===== src/rtl/half_adder_pkg.sv =====
// Shared helpers for the half-adder pipe: carry-count width and lane popcount.
package half_adder_pkg;

    localparam int unsigned MAX_WIDTH = 64;
    localparam int unsigned POP_W     = 7;

    function automatic int unsigned carry_width(input int unsigned width);
        int unsigned cw;
        cw = $clog2(width + 32'd1);
        return (cw == 32'd0) ? 32'd1 : cw;
    endfunction

    function automatic logic [POP_W-1:0] popcount(input logic [MAX_WIDTH-1:0] v);
        logic [POP_W-1:0] cnt;
        cnt = '0;
        for (int i = 0; i < int'(MAX_WIDTH); i++) begin
            cnt = cnt + POP_W'(v[i]);
        end
        return cnt;
    endfunction

endpackage


===== src/rtl/half_adder_cell.sv =====
// Single-bit half adder: sum = a ^ b, carry = a & b.
module half_adder_cell (
    input  logic a,
    input  logic b,
    output logic sum,
    output logic carry
);

    assign sum   = a ^ b;
    assign carry = a & b;

endmodule


===== src/rtl/half_adder_pipe.sv =====
// WIDTH independent half-adder lanes with carry summary and an optional
// one-cycle output register stage qualified by out_valid.
module half_adder_pipe
    import half_adder_pkg::*;
#(
    parameter int unsigned WIDTH   = 8,
    parameter int unsigned OUT_REG = 1
) (
    input  logic                             clk,
    input  logic                             rst_n,
    input  logic                             in_valid,
    input  logic [WIDTH-1:0]                 a,
    input  logic [WIDTH-1:0]                 b,
    output logic                             out_valid,
    output logic [WIDTH-1:0]                 sum,
    output logic [WIDTH-1:0]                 carry,
    output logic                             carry_any,
    output logic [carry_width(WIDTH)-1:0]    carry_cnt
);

    localparam int unsigned CW = carry_width(WIDTH);

    logic [WIDTH-1:0] sum_c;
    logic [WIDTH-1:0] carry_c;
    logic             any_c;
    logic [CW-1:0]    cnt_c;

    for (genvar i = 0; i < int'(WIDTH); i++) begin : g_lane
        half_adder_cell u_cell (
            .a     (a[i]),
            .b     (b[i]),
            .sum   (sum_c[i]),
            .carry (carry_c[i])
        );
    end

    assign any_c = |carry_c;
    assign cnt_c = CW'(popcount(MAX_WIDTH'(carry_c)));

    if (OUT_REG != 0) begin : g_reg
        logic             valid_d, valid_q;
        logic [WIDTH-1:0] sum_d,   sum_q;
        logic [WIDTH-1:0] carry_d, carry_q;
        logic             any_d,   any_q;
        logic [CW-1:0]    cnt_d,   cnt_q;

        // Data registers only load on a valid operand pair; otherwise hold.
        always_comb begin
            valid_d = in_valid;
            sum_d   = sum_q;
            carry_d = carry_q;
            any_d   = any_q;
            cnt_d   = cnt_q;
            if (in_valid) begin
                sum_d   = sum_c;
                carry_d = carry_c;
                any_d   = any_c;
                cnt_d   = cnt_c;
            end
        end

        always_ff @(posedge clk or negedge rst_n) begin
            if (!rst_n) begin
                valid_q <= 1'b0;
                sum_q   <= '0;
                carry_q <= '0;
                any_q   <= 1'b0;
                cnt_q   <= '0;
            end else begin
                valid_q <= valid_d;
                sum_q   <= sum_d;
                carry_q <= carry_d;
                any_q   <= any_d;
                cnt_q   <= cnt_d;
            end
        end

        assign out_valid = valid_q;
        assign sum       = sum_q;
        assign carry     = carry_q;
        assign carry_any = any_q;
        assign carry_cnt = cnt_q;
    end else begin : g_comb
        logic unused_clk_rst;
        assign unused_clk_rst = clk ^ rst_n;

        assign out_valid = in_valid;
        assign sum       = sum_c;
        assign carry     = carry_c;
        assign carry_any = any_c;
        assign carry_cnt = cnt_c;
    end

endmodule


===== config.mk =====
export PLATFORM = ihp-sg13g2
export DESIGN_NAME = half_adder_pipe
export DESIGN_NICKNAME = d
export VERILOG_FILES = /design/src/rtl/half_adder_pkg.sv /design/src/rtl/half_adder_cell.sv /design/src/rtl/half_adder_pipe.sv
export SDC_FILE = /design/constraint.sdc
export NUM_CORES = 1
export LEC_CHECK = 0
export ABC_AREA = 1
export BUFFER_PORTS_ARGS = -buffer_cell sg13g2_buf_1
export CORE_AREA = 24 24 118 112
export DETAILED_ROUTE_END_ITERATION = 6
export DIE_AREA = 0 0 142 136
export GPL_ROUTABILITY_DRIVEN = 1
export GPL_TIMING_DRIVEN = 0
export MAX_ROUTING_LAYER = Metal4
export PLACE_DENSITY_LB_ADDON = 0.08
export SYNTH_ARGS = -nofsm -noshare
export SYNTH_HDL_FRONTEND = slang
export SYNTH_SLANG_ARGS = --single-unit

===== constraint.sdc =====
create_clock -name clk -period 1.7 [get_ports clk]
set_input_delay 0.17 -clock clk [delete_from_list [all_inputs] [get_ports clk]]
set_output_delay 0.17 -clock clk [all_outputs]
set_load 0.01 [all_outputs]

* Yosys cells after proc, flatten, opt, wreduce, memory -nomap -nowiden
Cells that the tools add are included.
** Operators by class
- Add/subtract/negate cells :: 7
- Multipliers :: 0
- Divide/modulo/power cells :: 0
- Magnitude comparators :: 0
- Eq/ne operators :: 0
- Shift-type cells :: 0
- Mux-type cells :: 0
- Bitwise logic cells :: 16
- Reduce and logical (&&, ||, !) cells :: 1
** Operator list (number)
- $add 4x1->4 :: 4
- $and 1x1->1 :: 8
- $reduce_or 8->1 :: 1
- $xor 1x1->1 :: 8
- $add 3x1->4 :: 1
- $add 2x1->3 :: 1
- $add 1x1->2 :: 1
** Word-level totals
- Bits in registers :: 22
- Latch bits :: 0
- RAM bits :: 0
- Bits in read-only memories :: 0
- Bits of input ports :: 19
- Output and inout bits :: 22
- Word-level logic and storage cells :: 29
- Memories :: 0

* Longest topological paths before layout
Gate-level depths: netlist (run 1).
- Depth after elaboration :: 8
- Gate-level depth with buffers :: 17
- Mapped depth without buffers :: 17

* Hierarchy
From an unflattened synthesis (run 1), not the netlist that was laid out.
** Second synthesis, totals
- Cell total of the unflattened synthesis :: 134
- Area, all modules :: 2112.0 µm²
** By module, submodules not included
- half_adder_pipe :: instances 1, cells an instance 110, area each 1894.2 µm², seq. area each 1077.8 µm²
- half_adder_cell :: instances 8, cells an instance 3, area each 27.2 µm², seq. area each 0.0 µm²

* Worst setup path after synthesis (run 1)
No wires, ideal clock.
- Path type :: input to register
- Start :: input b[0]
- End :: register g_reg.cnt_q[2], in the netlist carry_cnt[2]
- Library setup time :: 0.117 ns
- Data arrival time :: 1.110 ns
- Required time :: 1.583 ns
- Setup slack :: 0.473 ns
- Stages on the path :: 16
- Path through :: nand2_2 -> nand2_2 -> nand2_1 -> nand2_1 -> nand3_1 -> nand2_2 -> nand2_2 -> and2_1 -> nand2_1 -> inv_2 -> nor2_1 -> xnor2_1 -> nand2_2 -> nand2b_2 -> nand2_2 -> nand2_2
** On the way
- Word-level cells in the longest chain between the ends :: 8
** Ends and longest elaborated chain
- from (decl) :: line half_adder_pipe.sv:13 : input logic [WIDTH-1:0] b,
- $and 1x1->1 :: line half_adder_cell.sv:10 : assign carry = a & b;
- $add 1x1->2 :: line half_adder_pkg.sv:17 : cnt = cnt + POP_W'(v[i]);
- $add 2x1->3 :: line half_adder_pkg.sv:17
- $add 3x1->4 :: line half_adder_pkg.sv:17
- $add 4x1->4 (4 in series) :: line half_adder_pkg.sv:17
- to (signal assigned) :: line half_adder_pipe.sv:74 : cnt_q <= cnt_d;
- to (decl) :: line half_adder_pipe.sv:45 : logic [CW-1:0] cnt_d, cnt_q;
Every way passes these cells.
A chain may end at the register's enable or synchronous reset.

* Worst setup path after layout (run 1)
Same ends and word-level chain as after synthesis.

==> results.yml, run 1 <==
synthesis:
  yosysSeqAreaShare: 0.5152
  syn_avg_cell_area_um2: 14.33
  synth-seq-cells: 22
  synth_xor_area_frac: 0.006938
  synth_compound_area_frac: 0.1370
  netlist_area_um2: 2092
  yosys-top-cells-area: "dfrbpq_1, o21ai_1, inv_1, nand2_1, nand2_2"
  synth_comb_area_leader: "simple AND/OR/NAND/NOR gates"
  synthMuxAreaShare: 0
  yosysMostFrequentCell: "inv_1"
  synth_warnings: 1
  ys_types: 20
  yosysTopAreaCell: "dfrbpq_1"
  netlist_instances: 146
  ys_dominant_reg_cell: "dfrbpq_1"
  synth_top_area_frac: 0.5152
  ys_top_cells_by_count: "inv_1, dfrbpq_1, o21ai_1"
  synth-simple-area-share: 0.2480
  synth_nets: 165
sta:
  slew_viol_final: 0
  hold_slack_ns: 0.1258
  timing.final.crit_share: 0.7674
  rsz0062_at_grt: "no"
  min_period_ns: 1.305
  hold_viol: 0
  setup_viol: 0
  max_freq_mhz: 766.6
  setup_ws_ns: 0.3955
  fin_setup_tns_ns: 0
  worst_pin_slew_ns: 0.2383
  relSlewSlack: 0.9050
  fin_skew_ns: 0
  drv_fanout: 0
placement:
  place_hpwl_mm: 4.122
  dp_cells: 193
  io_buffers: 40
  dp_slack_ns: 0.2110
  gp_congestion: 0.6338
final_layout:
  n_fill_cell: 553
  area_delta_synth_final_pct: 20.29
  drive_gt1_frac: 0.1100
  stdcell_count: 200
  fin_nets: 219
  n_antenna_cell: 0
worst_setup_path:
  slowest_delay_ns: 0.14
  r2r_setup_slack_ns: 1.25
  rr_worst_depth: 2
  required_ns: 1.78
  crit_start: "b[0]"
  start_kind: "input port"
  critical_path_class: "input port to flip-flop"
  endpoint_kind: "flip-flop"
  cpMaxStageDelayCell: "nand3_1"
  r2r-start: "sum[5]"
  cp-endpoint: "carry_cnt[2]"
  crit_cells: 15
  crit_fanout: 4
  crit_family: "simple AND/OR/NAND/NOR gates"
  arrival_ns: 1.38
  cp_num_buf_inv: 2
  cp_cell_sequence: "buf_1 > nand2_2 > nand2_2 > nand2_1 > nand2_1 > nand3_1 > nand3_1 > nand3_1 > nand3_1 > nand3_1 > inv_1 > nand2_2 > nand2b_2 > nand2_2 > nand2_2"
  rr_endpoint: "sum[5]"
clocking:
  cts_num_sinks: 22
  path_clk_slew_ns: 0.05
  clock-root-buffer: "buf_4"
  htreeDepth: 2
  cts_resized: 0
  hold_buffers: 0
  cts_tree: "built"
  cts_setup_buffers: 0
  cts_inserted_buffers: 5
  clock_latency_ns: 0.19
  cts_max_path_buffers: 2
grt:
  grtUsagemetal3: 0.06270
  grt_start_max_net_pins: 9
  antenna_found_initial: 0
  gr-total-overflow: 0
  top_usage_layer: "Metal2"
  metal2_usage: 0.08787
  grt_usage: 0.05142
  grt_pass1_wl_mm: 7.495
  gr-usage-metal4: 0
  grt_pass1_vias: 1135
power:
  intPower_uw: 925.4
  leakagePower_nw: 332.3
  p_per_area_nw_per_um2: 464.7
  clkPwrFrac: 0.201
  peakVddDrop_uv: 7038
  power_switching_uw: 243.6
  pwr-share-comb: 0.145
  p_seq_frac: 0.655
  switching_share: 0.2083
hold_path:
  hp-start: "in_valid"
  holdPathStages: 1
  hold_path.class: "input port to flip-flop"
drt:
  drtPass1Iterations: 4
  routedWlPerCell_um: 24.97
  first_iter_violations: 41
  via_count: 1065
  ant_nets: 0
  wirelength_mm: 4.994
  drc_errors: 0
  via_per_inst: 5.325
status:
  status: "finished, final reports clean"
die:
  n_tap_cell: 0
  die_h_um: 136
  start_util: 0.2688
  die-width_um: 142
  ios: 41
  core_area_um2: 7784
  num_rows: 22
  die-area_um2: 19310
job:
  drv_cap: 0
stage by stage:
step                power [mW]    util  instance area [µm²]
finish                   1.169  0.3233                 2517
CTS                      1.189  0.3233                 2517
floorplan               0.8688       -                 2092
detailed placement      0.9479  0.3126                 2433
global placement        0.9401  0.3061                 2382
global route             1.234  0.3233                 2517
sequential cells by signal, indices dropped and copies added, names as in the netlist:
name	count
carry	8
carry_any	1
carry_cnt	4
out_valid	1
sum	8
layout make-up:
class                           count  area, µm²  area share
Inverter                           30      172.4     0.06849
Timing Repair Buffer               47      341.1      0.1355
Sequential cell                    22       1078      0.4283
Buffer                              3      21.77    0.008652
Clock inverter                      2      10.89    0.004326
Clock buffer                        5      72.58     0.02884
Multi-Input combinational cell     91      820.1      0.3259
power by group through the flow:
stage	registers [mW]	clock network, mW	logic (mW)
floorplan	0.784	0	0.0844
global placement	0.772	0	0.168
detailed placement	0.774	0	0.174
CTS	0.766	0.248	0.176
global route	0.769	0.271	0.194
finish	0.765	0.235	0.169
logic make-up (layout without fill, tap and decap cells):
group                     count (synthesis)  after routing
DFF                                      22             22
AOI/OAI and AO/OA                        31             31
and+or+nand+nor                          59             59
buffers and inverters                    33             87
xor gates and xnor gates                  1              1
cell usage in the layout, fill, tap and decap left out, drive strengths merged:
| cell | n |
|---|---|
| nand2 | 28 |
| o21ai | 20 |
| dfrbpq | 22 |
| a21oi | 11 |
| nor4 | 1 |
| nand2b | 1 |
| inv | 32 |
| nor2 | 12 |
| nand3 | 11 |
| nor3 | 1 |
| xnor2 | 1 |
| nand4 | 1 |
| nand3b | 1 |
| and2 | 2 |
| nor2b | 1 |
| buf | 55 |
metal layers:
| layer | share of wire | up-vias | routed length, µm |
|---|---|---|---|
| Metal5 | 0 | - | 0 |
| Metal4 | 0.018 | 0 | 89 |
| Metal3 | 0.46 | 19 | 2293 |
| Metal2 | 0.52 | 459 | 2611 |
| Metal1 | - | 587 | - |
how the worst min path moves through the flow:
| stage | to | slack [ns] |
|---|---|---|
| 6_report | out_valid | 0.13 |
| 5_1_grt | out_valid | 0.12 |
| 4_1_cts | out_valid | 0.12 |
| 3_5_place_dp | carry_cnt[1] | 0.28 |
| 3_3_place_gp | sum[1] | 0.28 |
| 2_1_floorplan | out_valid | 0.20 |
worst register-to-register path: stages (launching register included):
cell and delay, ns:
dfrbpq_1 0.19, inv_1 0.04, o21ai_1 0.09
Note: power is estimated with default switching activity, not from simulation.
==> run 2: changes to the inputs <==
- ABC_AREA: 1 -> 0
- CORE_AREA: 24 24 118 112 -> 24 24 119 113
- DIE_AREA: 0 0 142 136 -> 0 0 143 137
- clock period: 1.7 -> 1.3 ns (I/O delays scaled with it)
==> run 2 against run 1 <==
Effect of this change: first-iteration DRC count shrank 22%; flip-flop and latch count is the same; area after synthesis increased by 1.9%; critical path depth shrank 7; clock power grew 31%; non-clock buffer count grew 2; critical endpoint unchanged; largest power group unchanged.
==> results.yml, run 2 <==
final_layout:
  fin_nets: 199
  final_common_cell: "buf_1"
  fin_util: 0.3260
  design_area_um2: 2564
  area_delta_synth_final_pct: 20.26
  final_cell_mix: "buf_1, dfrbpq_1, xnor2_1"
  n_antenna_cell: 0
  n_fill_cell: 538
  drive_gt1_frac: 0.05000
sta:
  hold_viol: 0
  timing.final.crit_share: 0.9126
  max_freq_mhz: 842.9
  drv_fanout: 0
  setup_viol: 0
  worst_pin_slew_ns: 0.2666
  rsz0062_at_grt: "no"
  relSlewSlack: 0.8937
  fin_skew_ns: 0
  fin_setup_tns_ns: 0
  min_period_ns: 1.186
  slew_viol_final: 0
grt:
  grt_pass1_vias: 1107
  grt_usage: 0.05066
  gr-total-overflow: 0
  grt_pass1_wl_mm: 7.660
  antenna_found_initial: 0
  grt_start_max_net_pins: 9
synthesis:
  ys_top_cells_by_count: "dfrbpq_1, xnor2_1, nor2_1"
  synth_top_area_frac: 0.5056
  synth-seq-cells: 22
  ys_dominant_reg_cell: "dfrbpq_1"
  ys_types: 24
  yosysMostFrequentCell: "dfrbpq_1"
  netlist_area_um2: 2132
  netlist_instances: 125
  synth_warnings: 1
  yosysSeqAreaShare: 0.5056
  yosysTopAreaCell: "dfrbpq_1"
  syn_avg_cell_area_um2: 17.06
  yosys-top-cells-area: "dfrbpq_1, xnor2_1, nor2_1, a21oi_1, mux2_1"
  synth_nets: 144
power:
  switching_share: 0.2074
  pwr-share-comb: 0.157
  leakagePower_nw: 337.6
  clkPwrFrac: 0.197
  power_switching_uw: 323.3
  intPower_mw: 1.235
  peakVddDrop_uv: 1892
  p_per_area_nw_per_um2: 608.1
  p_seq_frac: 0.646
drt:
  top_layer: "Metal4"
  first_iter_violations: 32
  dr_wl_metal3_mm: 2.448
  ant_nets: 0
  drtPass1Iterations: 4
  metal4_length_um: 27
  via_per_inst: 5.661
  via_count: 1019
  routedWlPerCell_um: 28.53
  wl_metal2_mm: 2.660
  wirelength_mm: 5.136
  drc_errors: 0
clocking:
  cts_tree: "built"
  cts_max_path_buffers: 2
  cts_resized: 0
  cts_setup_buffers: 0
  clock_latency_ns: 0.19
  hold_buffers: 0
  cts_inserted_buffers: 5
  clock-root-buffer: "buf_4"
  path_clk_slew_ns: 0.04
  cts_num_sinks: 22
  htreeDepth: 2
worst_setup_path:
  crit_family: "XOR/XNOR gates"
  endpoint_kind: "flip-flop"
  cp_cell_sequence: "buf_1 > nand2_1 > xnor2_1 > xnor2_1 > xnor2_1 > nand2_2 > a221oi_1 > mux2_1"
  required_ns: 1.38
  crit_path_frequent_cell: "xnor2_1"
  cpMaxStageDelayCell: "xnor2_1"
  arrival_ns: 1.26
  crit_cells: 8
  crit_fanout: 5
  critical_path_class: "input port to flip-flop"
  start_kind: "input port"
  rr_worst_depth: 2
  slowest_delay_ns: 0.20
  cp_num_buf_inv: 1
die:
  n_tap_cell: 0
  start_util: 0.2711
  die_h_um: 137
  die-width_um: 143
  num_rows: 22
  die-area_um2: 19590
  ios: 41
  core_area_um2: 7864
hold_path:
  hold_path.class: "input port to flip-flop"
  holdPathStages: 1
status:
  status: "finished, final reports clean"
placement:
  gp_congestion: 0.5745
  io_buffers: 40
  placed_cell_area_um2: 2480
  place_hpwl_mm: 4.196
job:
  drv_cap: 0
[run 2: cell types whose count changed after synthesis, moves of 4 or more]
| cell | delta |
|---|---|
| inv_1 | -22 |
| o21ai_1 | -14 |
| xnor2_1 | +14 |
| mux2_1 | +4 |
| a21o_1 | +5 |
| nand2_2 | -10 |
| nand2_1 | -8 |
| a22oi_1 | +4 |
| nand3_1 | -4 |
[run 2: logic make-up after synthesis]
kind of cell | synth area share
simple gates | 0.1796
compound gates | 0.1293
flops | 0.5056
xor+xnor | 0.1158
buf+inv | 0.02638
mux | 0.04341
[run 2: final timing paths]
path / from / end / slack, ns
min in group asynchronous: rst_n / carry_any / 0.24
worst max register to register: carry[5] / carry[5] / 0.87
max in group asynchronous: rst_n / carry[3] / 0.73
worst min-delay path: in_valid / out_valid / 0.04
worst min register to register: carry_cnt[3] / carry_cnt[3] / 0.29
worst max-delay path: a[5] / carry_cnt[2] / 0.11
[run 2: final cells by class]
cell class | instances | area, µm² | share of cell area
Clock buffer | 5 | 72.58 | 0.02831
Sequential cell | 22 | 1078 | 0.4204
Multi-Input combinational cell | 94 | 997.9 | 0.3892
Timing Repair Buffer | 48 | 348.4 | 0.1359
Clock inverter | 2 | 10.89 | 0.004246
Buffer | 4 | 29.03 | 0.01132
Inverter | 5 | 27.22 | 0.01062
[run 2: stage by stage]
stage	std cells	power, mW	setup slack, ns	hold slack [ns]
global placement	165	1.262	-0.07680	0.2404
CTS	180	1.579	0.1191	0.04068
finish	180	1.559	0.1137	0.04407
detailed placement	173	1.271	-0.08584	0.2447
global route	180	1.638	0.02947	0.03067
floorplan	125	1.157	0.1653	0.1622
[run 2: power groups by stage]
stage               Clock [mW]  Sequential (mW)  Combinational [mW]
floorplan                    0             1.03               0.124
detailed placement           0             1.02               0.253
finish                   0.307             1.01               0.245
global route             0.348             1.01               0.279
global placement             0             1.02               0.246
CTS                      0.317             1.01               0.254
[run 2: worst reg2reg max path, stage by stage, from the launching register on]
cell	delay [ns]
dfrbpq_1	0.19
inv_1	0.03
o21ai_1	0.08
[run 2: routing by layer]
layer	vias to the layer above	global-route usage
Metal1	557	-
Metal2	455	0.08620
Metal3	7	0.06289
Metal4	0	0
Metal5	-	-
